$ cat src/rtl/enc_pkg.sv
// rtl/enc_pkg.sv - step codes, direction constants and quadrature transition lookup
package enc_pkg;

  typedef enum logic [1:0] {
    STEP_NONE = 2'd0,
    STEP_FWD  = 2'd1,
    STEP_REV  = 2'd2,
    STEP_ERR  = 2'd3
  } step_t;

  localparam logic DIR_FWD = 1'b1;
  localparam logic DIR_REV = 1'b0;

  // {A,B} forward order is 00 -> 01 -> 11 -> 10 -> 00; both bits flipping is illegal.
  function automatic step_t step_of(input logic [1:0] prev_ab, input logic [1:0] cur_ab);
    step_t s;
    case ({prev_ab, cur_ab})
      4'b0001, 4'b0111, 4'b1110, 4'b1000: s = STEP_FWD;
      4'b0010, 4'b1011, 4'b1101, 4'b0100: s = STEP_REV;
      4'b0011, 4'b1100, 4'b0110, 4'b1001: s = STEP_ERR;
      default:                            s = STEP_NONE;
    endcase
    return s;
  endfunction

endpackage

$ cat src/rtl/filtro_entrada.sv
// rtl/filtro_entrada.sv - 2-FF synchronizer plus FILT_LEN-sample glitch filter for one encoder pin
module filtro_entrada #(
  parameter int FILT_LEN = 4
) (
  input  logic clk,
  input  logic rst,
  input  logic din,
  output logic dout,
  output logic ready
);

  localparam int CW = (FILT_LEN > 1) ? $clog2(FILT_LEN) : 1;

  logic          s1;
  logic          s2;
  logic [1:0]    fill;
  logic [CW-1:0] cnt;

  // ready rises once the synchronizer holds a real sample; that sample seeds dout.
  always_ff @(posedge clk or posedge rst) begin
    if (rst) begin
      s1    <= 1'b0;
      s2    <= 1'b0;
      fill  <= 2'd0;
      cnt   <= '0;
      dout  <= 1'b0;
      ready <= 1'b0;
    end else begin
      s1 <= din;
      s2 <= s1;
      if (!ready) begin
        cnt <= '0;
        if (fill == 2'd2) begin
          dout  <= s2;
          ready <= 1'b1;
        end else begin
          fill <= fill + 2'd1;
        end
      end else if (s2 != dout) begin
        if (cnt == CW'(FILT_LEN - 1)) begin
          dout <= s2;
          cnt  <= '0;
        end else begin
          cnt <= cnt + CW'(1);
        end
      end else begin
        cnt <= '0;
      end
    end
  end

endmodule

$ cat src/rtl/lector_encoder.sv
// rtl/lector_encoder.sv - 4x quadrature decoder with position, windowed velocity, direction and error count
module lector_encoder
  import enc_pkg::*;
#(
  parameter int POS_W         = 16,
  parameter int VEL_W         = 12,
  parameter int FILT_LEN      = 4,
  parameter int WINDOW_CYCLES = 500000
) (
  input  logic             clk,
  input  logic             rst,
  input  logic             enc_a,
  input  logic             enc_b,
  input  logic             clr_pos,
  output logic [POS_W-1:0] position,
  output logic [VEL_W-1:0] velocity,
  output logic             vel_valid,
  output logic             dir,
  output logic             err,
  output logic [7:0]       err_count
);

  localparam int WCW = $clog2(WINDOW_CYCLES);
  localparam logic signed [VEL_W-1:0] VMAX = {1'b0, {(VEL_W-1){1'b1}}};
  localparam logic signed [VEL_W-1:0] VMIN = -VMAX;

  logic                    a_f, b_f, a_rdy, b_rdy;
  logic                    primed;
  logic [1:0]              prev_ab;
  logic [1:0]              cur_ab;
  step_t                   step;
  logic [WCW-1:0]          wcnt;
  logic                    terminal;
  logic signed [VEL_W-1:0] acc;
  logic signed [VEL_W-1:0] acc_next;

  filtro_entrada #(.FILT_LEN(FILT_LEN)) u_filt_a (
    .clk(clk), .rst(rst), .din(enc_a), .dout(a_f), .ready(a_rdy)
  );
  filtro_entrada #(.FILT_LEN(FILT_LEN)) u_filt_b (
    .clk(clk), .rst(rst), .din(enc_b), .dout(b_f), .ready(b_rdy)
  );

  assign cur_ab   = {a_f, b_f};
  assign terminal = (wcnt == WCW'(WINDOW_CYCLES - 1));

  always_comb begin
    step = STEP_NONE;
    if (primed && (cur_ab != prev_ab)) step = step_of(prev_ab, cur_ab);
  end

  // Symmetric saturation keeps the accumulator from ever wrapping.
  always_comb begin
    acc_next = acc;
    if (step == STEP_FWD && acc != VMAX)      acc_next = acc + VEL_W'(1);
    else if (step == STEP_REV && acc != VMIN) acc_next = acc - VEL_W'(1);
  end

  always_ff @(posedge clk or posedge rst) begin
    if (rst) begin
      primed    <= 1'b0;
      prev_ab   <= 2'b00;
      position  <= '0;
      velocity  <= '0;
      vel_valid <= 1'b0;
      dir       <= 1'b0;
      err       <= 1'b0;
      err_count <= 8'd0;
      wcnt      <= '0;
      acc       <= '0;
    end else begin
      err       <= (step == STEP_ERR);
      vel_valid <= terminal;

      if (primed) begin
        prev_ab <= cur_ab;
      end else if (a_rdy && b_rdy) begin
        prev_ab <= cur_ab;
        primed  <= 1'b1;
      end

      if (step == STEP_ERR && err_count != 8'hFF) err_count <= err_count + 8'd1;

      if (step == STEP_FWD)      dir <= DIR_FWD;
      else if (step == STEP_REV) dir <= DIR_REV;

      if (clr_pos)               position <= '0;
      else if (step == STEP_FWD) position <= position + POS_W'(1);
      else if (step == STEP_REV) position <= position - POS_W'(1);

      // A step in the terminal cycle still belongs to the closing window.
      if (terminal) begin
        wcnt     <= '0;
        velocity <= acc_next;
        acc      <= '0;
      end else begin
        wcnt <= wcnt + WCW'(1);
        acc  <= acc_next;
      end
    end
  end

endmodule

$ cat config.mk
export PLATFORM = asap7
export DESIGN_NAME = lector_encoder
export DESIGN_NICKNAME = d
export VERILOG_FILES = /design/src/rtl/enc_pkg.sv /design/src/rtl/filtro_entrada.sv /design/src/rtl/lector_encoder.sv
export SDC_FILE = /design/constraint.sdc
export NUM_CORES = 1
export LEC_CHECK = 0
export BUFFER_PORTS_ARGS = -buffer_cell BUFx4_ASAP7_75t_R
export CAP_MARGIN = 30
export CELL_PAD_IN_SITES_DETAIL_PLACEMENT = 2
export CELL_PAD_IN_SITES_GLOBAL_PLACEMENT = 2
export CORE_MARGIN = 1.5
export CORE_UTILIZATION = 42
export CORNER = TC
export DETAILED_ROUTE_END_ITERATION = 8
export PLACE_DENSITY_LB_ADDON = 0.1
export SLEW_MARGIN = 20
export SYNTH_ARGS = -nofsm -noshare
export SYNTH_HDL_FRONTEND = slang
export SYNTH_SLANG_ARGS = --single-unit
$ cat constraint.sdc
# times in ps, capacitances in fF
create_clock -name clk -period 603 [get_ports clk]
set_clock_uncertainty 5 [all_clocks]
set_input_delay 150.75 -clock clk [delete_from_list [all_inputs] [get_ports clk]]
set_output_delay 150.75 -clock clk [all_outputs]
set_load 10 [all_outputs]
# Word-level counts from Yosys, hierarchy flattened
# Memory sizes are Yosys's and may differ from the RTL's.
# Cells that the tools add are included.
# W data, S select, Z words.
# totals
romBits,32
memories,1
reg_bits,89
output_inout_bits,39
# op_classes
eq_ne,18
bitwise,4
n_addsub,10
muxes,32
reduce_logical,14
# mem_list
name,depth,width,rd,rd_ports_with_merged_regs,write_ports,line_no,source
(name not given),16,2,1,0,0,enc_pkg.sv:17,"case ({prev_ab, cur_ab})"
# op_table
operator,count
$mux W16,3
$mux W12,3
$ne A12 B12 Y1 const B,2
$add A19 B1 Y19 const B,1
$eq A19 B19 Y1 const B,1
$mux W19,1
$mux W2,9
$add A16 B1 Y16 const B,1
$mux W1,16
$sub A16 B1 Y16 const B,1
$add A12 B2 Y12 const B,1
$eq A2 B2 Y1 const B,6
$sub A12 B2 Y12 const B,1
$add A2 B1 Y2 const B,4
$add A8 B1 Y8 const B,1
$ne A2 B2 Y1 const B,4
$ne A8 B8 Y1 const B,1
$reduce_bool A2 Y1,4
$reduce_and A3 Y1,2
$logic_and A1 B1 Y1,5
$not A1 Y1,4
$reduce_and A2 Y1,2
$reduce_bool A3 Y1,1
$eq A2 B1 Y1 const B,1
2 further kinds,3

# Longest topological paths before layout
# Gate-level depths: netlist (run 1).
# logic_depth
depth_word,8
depth_mapped,14
mapped_depth_nobuf,11

# Modules after synthesis
# A second synthesis (run 1) with hierarchy kept.
# hier_totals
cells_unflattened,531
area_unflattened_um2,75.991
# modules_own_cells
module,area_each_um2,cells_per_inst,instances
lector_encoder,65.668,467,1
filtro_entrada,5.161,32,2

# Least setup slack after synthesis (run 1)
# Ideal clock, no wire load.
# synth_path
path_type,register -> register
start,register u_filt_b.dout
end,register position[14]
path_slack_ps,89.2
n_path_buf,3
t_arrival_ps,486.3
synth_period_minus_slack_ps,513.8
path_stages_with_launch,15
setup_ps,22.5
cell_sequence,DFFASRHQNx1 -> BUFx2 -> XOR2x2 -> AND3x1 -> BUFx2 -> INVx2 -> BUFx2 -> FAx1 -> OR4x1 -> AND4x1 -> OA22x2 -> AOI21x1 -> OR5x1 -> OA211x2 -> NAND2x1
# synth_between
elab_chain_cells,6
word_cells_on_any_way,9
classes_between,3 x eq/ne; 3 x mux; 2 x reduce/logical; 1 x memory
# synth_rtl
element,line_no,source
start: declaration,filtro_entrada.sv:8,"output logic dout,"
start signal: assignment,filtro_entrada.sv:26,dout <= 1'b0;
start signal: assignment,filtro_entrada.sv:34,dout <= s2;
start signal: assignment,filtro_entrada.sv:41,dout <= s2;
branches (longest 2 deep; another with $mem_v2 Z16 W2),-,
$mux W2 *,lector_encoder.sv:49,"if (primed && (cur_ab != prev_ab)) step = step_of(prev_ab, cur_ab);"
$eq A2 B1 Y1,lector_encoder.sv:88,else if (step == STEP_FWD) position <= position + POS_W'(1);
$mux W16,lector_encoder.sv:88,
$mux W16,lector_encoder.sv:87,if (clr_pos) position <= '0;
end signal: assignment,lector_encoder.sv:88,
end signal: assignment,lector_encoder.sv:89,else if (step == STEP_REV) position <= position - POS_W'(1);
end: declaration,lector_encoder.sv:15,"output logic [POS_W-1:0] position,"
# Every way passes the cells marked *.
# A chain may end at the register's enable or synchronous reset.

# Worst setup path in the final report (run 1)
# Ends and elaborated chain as after synthesis.

==> impl_metrics.json, run 1 <==
{
  "dp.cells": 715,
  "ys_types": 32,
  "wl_per_cell_um": 1.995,
  "yosysTopAreaCellShare_pct": 45.95,
  "ioPinCount": 44,
  "setup_violations": 0,
  "wirelength_um": 1458,
  "maxSlewHeadroom_pct": 66.59,
  "ys_warn_count": 1,
  "rows": 48,
  "clk_pin_slew_ps": 30,
  "place_congestion": 0.5456,
  "cts_made_buffers": 9,
  "power_mw": 0.9356,
  "max_freq_ghz": 2.085,
  "drc": 0,
  "avgSynthCellArea_um2": 0.1445,
  "crit_type": "reg -> reg",
  "cp-startpoint": "u_filt_b.dout$_DFFE_PP0P_",
  "status": "complete, no violations",
  "period_needed_ps": 479.7,
  "htreeDepth": 3,
  "grt_pass1_vias": 4882,
  "timing.final.crit_share_pct": 79.55,
  "yosysSeqAreaShare_pct": 45.95,
  "syn_area_um2": 73.43,
  "ctsHoldBuffers": 0,
  "cp-endpoint": "position[14]$_DFFE_PP0P_",
  "antennaDiodeCount": 0,
  "m4_length_um": 75,
  "gr-usage-all-layers_pct": 6.889,
  "cts_sinks": 89,
  "vias": 4898,
  "ant_nets": 0,
  "p_comb_share_pct": 62.0,
  "cts_tree": "built",
  "hold_path_class": "reg -> reg",
  "seq_power_share_pct": 26.8,
  "path_buf_inv": 1,
  "clkLatencyLatePin_ps": 68,
  "async_reset_ff_share_pct": 100.0,
  "cp-start-kind": "register",
  "powerDensity_nw_per_um2": 10970,
  "path_depth": 11,
  "cp_top_family": "simple AND/OR/NAND/NOR gates",
  "rrSetupSlack_ps": 123,
  "start_util_pct": 43.00,
  "peakVddDrop_uv": 3272,
  "rsz0062_at_grt": "no",
  "cts_root_buffer": "BUFx4",
  "cpPeakStageDelay_ps": 89,
  "cp_data_required_time_ps": 647,
  "die-width_um": 16.22,
  "swShare_pct": 45.13,
  "grt_pass1_wl_um": 2413,
  "path_max_fanout": 7,
  "syn_to_final_growth_pct": 16.12,
  "hold_depth": 1,
  "die_area_um2": 263.1,
  "mostFrequentLayoutCells": "DFFASRHQNx1, TIEHIx1, INVx1",
  "synth_area_leaders": "DFFASRHQNx1, XNOR2x2, INVx1",
  "drt-initial-drc-count": 124,
  "cell_internal_pwr_mw": 0.5132,
  "nNetsFinal": 636,
  "crit_path_cell_trace": "XOR2x2, AND3x1, INVx2, FAx1, OR4x1, AND4x1, OA22x2, AOI21x1, OR5x1, OA211x2, NAND2x1",
  "top_layer": "M5",
  "synthFlopType": "DFFASRHQNx1",
  "vias_per_cell": 6.700,
  "core_area_um2": 170.8,
  "dp_hpwl_um": 1104,
  "die_y_um": 16.22,
  "clockBufferDepth": 2,
  "yosysTopAreaCell": "DFFASRHQNx1",
  "p_switching_mw": 0.4223,
  "first_pass_iters": 3,
  "tns_ps": 0,
  "post_cts.resized_instances": 0,
  "worst_slew_pin_slew_ps": 106.9,
  "synthCells": 508,
  "wl_m3_um": 761,
  "reg2regPathDepth": 11,
  "crit_path_end_kind": "register",
  "globalRoute.totalOverflow": 0,
  "drt-m2-wl_um": 594,
  "maxSlewViolCount": 0,
  "timing.rr.end": "position[14]$_DFFE_PP0P_",
  "stdcell_count": 731,
  "clkPwrFrac_pct": 11.2,
  "r2r-start": "u_filt_b.dout$_DFFE_PP0P_",
  "grt_max_degree": 33,
  "cp.arrival_ps": 524,
  "cap_violations": 0,
  "leakagePower_nw": 62.63,
  "cp_slowest_cell": "DFFASRHQNx1",
  "cts_setup_buffers": 0,
  "io_buffers": 43,
  "yosys_register_bits": 89,
  "drive_gt1_share_pct": 30.39,
  "hold_viol_final": 0
}
-- how the worst min path moves through the flow --
stage / slack (ps) / start / endpoint
floorplan: 42 / u_filt_a.s1$_DFF_PP0_ / u_filt_a.s2$_DFF_PP0_
global placement: 42 / u_filt_b.s1$_DFF_PP0_ / u_filt_b.s2$_DFF_PP0_
detailed placement: 43 / u_filt_a.s1$_DFF_PP0_ / u_filt_a.s2$_DFF_PP0_
CTS: 42 / u_filt_a.s1$_DFF_PP0_ / u_filt_a.s2$_DFF_PP0_
global route: 42 / u_filt_a.s1$_DFF_PP0_ / u_filt_a.s2$_DFF_PP0_
finish: 40 / u_filt_a.s1$_DFF_PP0_ / u_filt_a.s2$_DFF_PP0_
-- per-stage QoR --
stage | hold slack (ps) | instance area [um^2] | setup slack (ps) | util (%)
after global placement | 42.03 | 82.96 | 137.9 | 48.58
after global routing | 42.12 | 85.26 | 113.2 | 49.93
final | 40.47 | 85.26 | 123.3 | 49.93
after floorplan | 41.63 | 77.27 | 89.20 | -
after CTS | 42.11 | 85.26 | 126.8 | 49.93
after detailed placement | 43.33 | 83.60 | 128.6 | 48.96
-- synth_stat cells, drive strengths merged, types with 2 or more instances --
cell type / instances
AND2: 33
AND3: 21
AND4: 24
AND5: 5
AO21: 26
AO22: 2
AO32: 7
AOI21: 7
BUF: 27
DFFASRHQN: 89
INV: 77
NAND2: 22
NAND3: 2
NOR2: 22
OA21: 25
OA211: 3
OA22: 2
OAI21: 9
OR2: 7
OR3: 16
OR4: 11
OR5: 11
XNOR2: 37
XOR2: 16
-- area by class of cell --
type | instances | area, um^2
Fill cell | 1129 | 85.50
Multi-Input combinational cell | 314 | 34.29
Sequential cell | 89 | 33.74
Timing Repair Buffer | 50 | 5.468
Tie cell | 89 | 3.893
Inverter | 77 | 3.412
Tap cell | 96 | 2.799
Clock buffer | 11 | 1.196
Clock inverter | 5 | 0.4666
-- sequential cells by signal, indices dropped and copies added, names as in the netlist, 2 cells and up --
register,count
prev_ab,2
u_filt_b.cnt,2
wcnt,19
u_filt_a.cnt,2
acc,12
velocity,12
position,16
u_filt_b.fill,2
u_filt_a.fill,2
err_count,8
-- power groups by stage --
stage	clock network (mW)	registers (mW)	logic [mW]
global route	0.111	0.256	0.607
detailed placement	0	0.256	0.581
floorplan	0	0.223	0.539
CTS	0.106	0.252	0.583
finish	0.105	0.251	0.580
global placement	0	0.255	0.573
-- cells by family (layout without fill, tap and decap cells) --
| kind of cell | after synthesis | in the layout | synth area share (%) |
|---|---|---|---|
| XOR/XNOR | 53 | 53 | 11.58 |
| buffers and inverters | 104 | 143 | 7.288 |
| AND/OR/NAND/NOR | 175 | 175 | 22.48 |
| other | 1 | 89 | 0.05957 |
| flip-flops | 89 | 89 | 45.95 |
| adder cells (fa/ha/maj) | 1 | 1 | 0.2780 |
| AO/OA/AOI/OAI | 85 | 85 | 12.37 |
-- layer usage --
metal	GRT usage, %	vias up
M7	0	-
M6	0	0
M5	1.524	0
M4	1.860	34
M3	14.51	159
M2	15.47	2860
M1	-	1845
Note: power is estimated with default switching activity, not from simulation.
==> run 2, diff against run 1 <==
- clock period: 603 -> 500 ps (I/O delays scaled with it)
==> run 2 against run 1 <==
  * Routed wire length increased by 0.69%
  * Largest cell class unchanged
  * Fmax increased by 3.9%
  * Highest routed layer unchanged
  * Sequential power increased by 18%
==> impl_metrics.json, run 2 (synthesized netlist as in run 1, its figures left out) <==
{
  "reg2regPathDepth": 11,
  "hold_path_class": "reg -> reg",
  "hold_viol_final": 0,
  "mostFrequentLayoutCells": "DFFASRHQNx1, TIEHIx1, INVx1",
  "rsz0062_at_grt": "no",
  "crit_path_cell_trace": "XOR2x2, AND3x1, INVx2, FAx1, OR4x1, AND4x1, OA22x2, AOI21x1, OR5x1, OA211x2, NAND2x1",
  "cp_slowest_cell": "DFFASRHQNx1",
  "globalRoute.totalOverflow": 0,
  "crit_type": "reg -> reg",
  "whs_ps": 41.03,
  "post_cts.resized_instances": 0,
  "drt-initial-drc-count": 133,
  "cpPeakStageDelay_ps": 78,
  "peakVddDrop_uv": 3894,
  "io_buffers": 43,
  "path_max_fanout": 7,
  "start_util_pct": 43.00,
  "clk_pin_slew_ps": 27,
  "grt_max_degree": 51,
  "clkLatencyLatePin_ps": 66,
  "cts_tree": "built",
  "ctsHoldBuffers": 0,
  "top_register": "wcnt",
  "die_area_um2": 263.1,
  "rows": 48,
  "syn_to_final_growth_pct": 15.79,
  "cp.arrival_ps": 506,
  "ioPinCount": 44,
  "period_needed_ps": 461.5,
  "htreeDepth": 3,
  "busiest_layer": "M2",
  "crit_path_end_kind": "register",
  "nNetsFinal": 637,
  "antennaDiodeCount": 0,
  "die_y_um": 16.22,
  "grt_pass1_wl_um": 2421,
  "largest_reg_flops": 19,
  "cp_data_required_time_ps": 544,
  "ant_nets": 0,
  "core_area_um2": 170.8,
  "cp-start-kind": "register",
  "worst_slew_pin_slew_ps": 160.1,
  "max_freq_ghz": 2.167,
  "maxSlewHeadroom_pct": 49.95,
  "cts_made_buffers": 9,
  "clockBufferDepth": 2,
  "die-width_um": 16.22,
  "cts_root_buffer": "BUFx4",
  "drc": 0,
  "tns_ps": 0,
  "cap_violations": 0,
  "hold_depth": 1,
  "wl_per_cell_um": 2.005,
  "timing.final.crit_share_pct": 92.31,
  "status": "complete, no violations",
  "maxSlewViolCount": 0,
  "cts_sinks": 89,
  "m2_usage_pct": 15.71,
  "power_mw": 1.136,
  "grt_pass1_vias": 4866,
  "vias_per_cell": 6.683,
  "largestRegisters": "wcnt (19), position (16)",
  "drive_gt1_share_pct": 30.50,
  "setup_violations": 0,
  "grt_use_m3_pct": 14.60,
  "wirelength_um": 1468,
  "first_pass_iters": 2,
  "dp_hpwl_um": 1082,
  "m4_usage_pct": 1.503,
  "place_congestion": 0.5478,
  "leakagePower_nw": 62.16,
  "cts_setup_buffers": 0,
  "powerDensity_nw_per_um2": 13360,
  "gr-usage-all-layers_pct": 6.968,
  "vias": 4892,
  "fin_util_pct": 49.79
}
[run 2: cell types whose count changed in the layout (fill, tap and decap cells not counted)]
cell | previous run | this run
BUFx10 | 1 | 0
BUFx16f | 2 | 0
BUFx2 | 1 | 0
BUFx3 | 5 | 7
BUFx6f | 0 | 1
BUFx8 | 0 | 2
[run 2: cell type report]
| cell class | instances | area [um^2] |
|---|---|---|
| Fill cell | 1136 | 85.75 |
| Multi-Input combinational cell | 314 | 34.29 |
| Sequential cell | 89 | 33.74 |
| Timing Repair Buffer | 51 | 5.147 |
| Tie cell | 89 | 3.893 |
| Inverter | 77 | 3.412 |
| Tap cell | 96 | 2.799 |
| Clock buffer | 11 | 1.268 |
| Clock inverter | 5 | 0.4666 |
[run 2: per-stage QoR]
step                      setup WS, ps  instance area [um^2]  instances
final                            38.47                 85.02        732
after global routing             22.97                 85.02        732
after CTS                        38.82                 85.02        732
after detailed placement         41.77                 83.28        716
after global placement           52.03                 83.28        716
after floorplan                  5.738                 77.35        596
[run 2: worst paths after layout]
| kind | start | end | slack, ps |
|---|---|---|---|
| worst max register to register | prev_ab[1]$_DFFE_PP0P_ | position[14]$_DFFE_PP0P_ | 38 |
| worst max-delay path | prev_ab[1]$_DFFE_PP0P_ | position[14]$_DFFE_PP0P_ | 38 |
| max in group asynchronous | rst | acc[2]$_DFF_PP0_ | 294 |
| min in group asynchronous | rst | u_filt_b.s1$_DFF_PP0_ | 90 |
| worst min-delay path | u_filt_b.s1$_DFF_PP0_ | u_filt_b.s2$_DFF_PP0_ | 41 |
| worst min register to register | u_filt_b.s1$_DFF_PP0_ | u_filt_b.s2$_DFF_PP0_ | 41 |
[run 2: metal layers]
| layer | up-vias | routed length [um] |
|---|---|---|
| M1 | 1847 | - |
| M2 | 2843 | 601 |
| M3 | 165 | 762 |
| M4 | 37 | 70 |
| M5 | 0 | 34 |
| M6 | 0 | 0 |
| M7 | - | 0 |
[run 2: power by group]
part           leakage, nW  switching [mW]  internal, mW
Combinational         45.8           0.365         0.347
Sequential            14.3          0.0698         0.227
Clock                 2.11          0.0761        0.0515
[run 2: critical path: cells and delay by family (launching register included)]
kind                       cells  cell delay (ps)
and+or+nand+nor                5              154
buffers and inverters          1               12
AOI/OAI and AO/OA              3               87
xor gates and xnor gates       1               52
DFF                            1               78
adders and majority gates      1               55
==> run 3, diff against run 2 <==
- CORE_UTILIZATION: 42 -> 45
- clock period: 500 -> 567 ps (I/O delays scaled with it)
==> run 3 against run 2 <==
  * Die area shrank 5.4%
  * Sequential power shrank 9.5%
  * Worst setup slack better by 47 ps
  * Sequential share of layout area down 0.11 points
  * Combinational power is 13% lower
  * Clock power decreased by 9%
  * Clock-buffer cell count grew 1
  * Fmax down 4.2%
  * Largest power group unchanged
  * Highest routed layer unchanged
==> impl_metrics.json, run 3 (synthesized netlist as in run 1, its figures left out) <==
{
  "status": "complete, no violations",
  "leakagePower_nw": 62.85,
  "timing.final.crit_share_pct": 84.96,
  "top_layer": "M5",
  "cap_violations": 0,
  "cp-endpoint": "position[14]$_DFFE_PP0P_",
  "drive_gt1_share_pct": 30.28,
  "cp.arrival_ps": 526,
  "r2r-start": "u_filt_b.dout$_DFFE_PP0P_",
  "rrSetupSlack_ps": 85,
  "wirelength_um": 1462,
  "syn_to_final_growth_pct": 16.10,
  "drc": 0,
  "top_register": "wcnt",
  "worst_slew_pin_slew_ps": 125.5,
  "largestRegisters": "wcnt (19), position (16)",
  "clkLatencyLatePin_ps": 67,
  "die_y_um": 15.77,
  "die_area_um2": 248.8,
  "cts_root_buffer": "BUFx4",
  "fin_util_pct": 53.86,
  "wl_m3_um": 772,
  "cp-start-kind": "register",
  "vias": 4861,
  "crit_path_end_kind": "register",
  "antennaDiodeCount": 0,
  "path_max_fanout": 7,
  "hold_path_class": "reg -> reg",
  "drt-initial-drc-count": 116,
  "rsz0062_at_grt": "no",
  "gr-usage-all-layers_pct": 7.323,
  "largest_reg_flops": 19,
  "powerDensity_nw_per_um2": 11760,
  "cp_data_required_time_ps": 611,
  "core_area_um2": 158.3,
  "mostFrequentLayoutCells": "DFFASRHQNx1, TIEHIx1, INVx1",
  "tns_ps": 0,
  "maxSlewViolCount": 0,
  "dp_hpwl_um": 1101,
  "cts_sinks": 89,
  "m4_length_um": 81,
  "period_needed_ps": 481.7,
  "ant_nets": 0,
  "cts_setup_buffers": 0,
  "nNetsFinal": 636,
  "setup_violations": 0,
  "whs_ps": 41.62,
  "grt_pass1_vias": 4844,
  "vias_per_cell": 6.696,
  "ctsHoldBuffers": 0,
  "dp.cells": 711,
  "maxSlewHeadroom_pct": 60.77,
  "hold_viol_final": 0,
  "globalRoute.totalOverflow": 0,
  "cts_tree": "built",
  "max_freq_ghz": 2.076,
  "timing.rr.end": "position[14]$_DFFE_PP0P_",
  "start_util_pct": 46.39,
  "post_cts.resized_instances": 0,
  "peakVddDrop_uv": 3408,
  "clk_pin_slew_ps": 27,
  "drt-m2-wl_um": 576,
  "wl_per_cell_um": 2.014,
  "grt_pass1_wl_um": 2384,
  "io_buffers": 43,
  "htreeDepth": 3,
  "cts_made_buffers": 9,
  "die-width_um": 15.77,
  "clockBufferDepth": 2,
  "stdcell_count": 726,
  "crit_type": "reg -> reg",
  "grt_max_degree": 31,
  "reg2regPathDepth": 11,
  "first_pass_iters": 4,
  "cp-startpoint": "u_filt_b.dout$_DFFE_PP0P_",
  "rows": 46,
  "ioPinCount": 44,
  "place_congestion": 0.5296
}
run 3: changes by cell type in the layout (fill, tap and decap cells not counted), sizes merged:
cell  change
INV       -2
run 3: layout make-up:
type	instances	area, um^2
Fill cell	1056	73.03
Multi-Input combinational cell	314	34.29
Sequential cell	89	33.74
Timing Repair Buffer	50	5.468
Tie cell	89	3.893
Inverter	77	3.412
Tap cell	92	2.683
Clock buffer	12	1.502
Clock inverter	3	0.2624
run 3: critical path, stage by stage, from the launching register on:
cell and delay, ps:
DFFASRHQNx1 89, XOR2x2 53, AND3x1 34, INVx2 12, FAx1 56, OR4x1 34, AND4x1 31, OA22x2 32
AOI21x1 16, OR5x1 47, OA211x2 40, NAND2x1 11
run 3: metal layers:
| layer | track usage (%) | vias up |
|---|---|---|
| M6 | 0 | 0 |
| M4 | 1.821 | 40 |
| M5 | 2.016 | 0 |
| M2 | 16.21 | 2821 |
| M3 | 15.48 | 156 |
| M1 | - | 1844 |
| M7 | 0 | - |
run 3: worst min path at each step:
| stage | startpoint | endpoint | slack [ps] | cells past startpoint |
|---|---|---|---|---|
| 6_report | u_filt_b.s1$_DFF_PP0_ | u_filt_b.s2$_DFF_PP0_ | 42 | 1 |
| 5_1_grt | u_filt_a.s1$_DFF_PP0_ | u_filt_a.s2$_DFF_PP0_ | 42 | 1 |
| 4_1_cts | u_filt_a.s1$_DFF_PP0_ | u_filt_a.s2$_DFF_PP0_ | 42 | 1 |
| 3_5_place_dp | u_filt_a.s1$_DFF_PP0_ | u_filt_a.s2$_DFF_PP0_ | 43 | 1 |
| 3_3_place_gp | u_filt_b.s1$_DFF_PP0_ | u_filt_b.s2$_DFF_PP0_ | 42 | 1 |
| 2_1_floorplan | u_filt_a.s1$_DFF_PP0_ | u_filt_a.s2$_DFF_PP0_ | 42 | 1 |
run 3: power by group:
group	internal, mW	total, mW	switching (mW)
combinational	0.303	0.618	0.314
clock	0.0520	0.117	0.0653
sequential	0.200	0.268	0.0678
run 3: stage by stage:
step,power (mW),setup WS (ps),instance area [um^2]
finish,1.003,85.25,85.25
global route,1.043,74.24,85.25
CTS,1.007,90.52,85.25
detailed placement,0.8902,94.20,83.49
global placement,0.8779,101.5,82.84
floorplan,0.8104,53.20,77.27
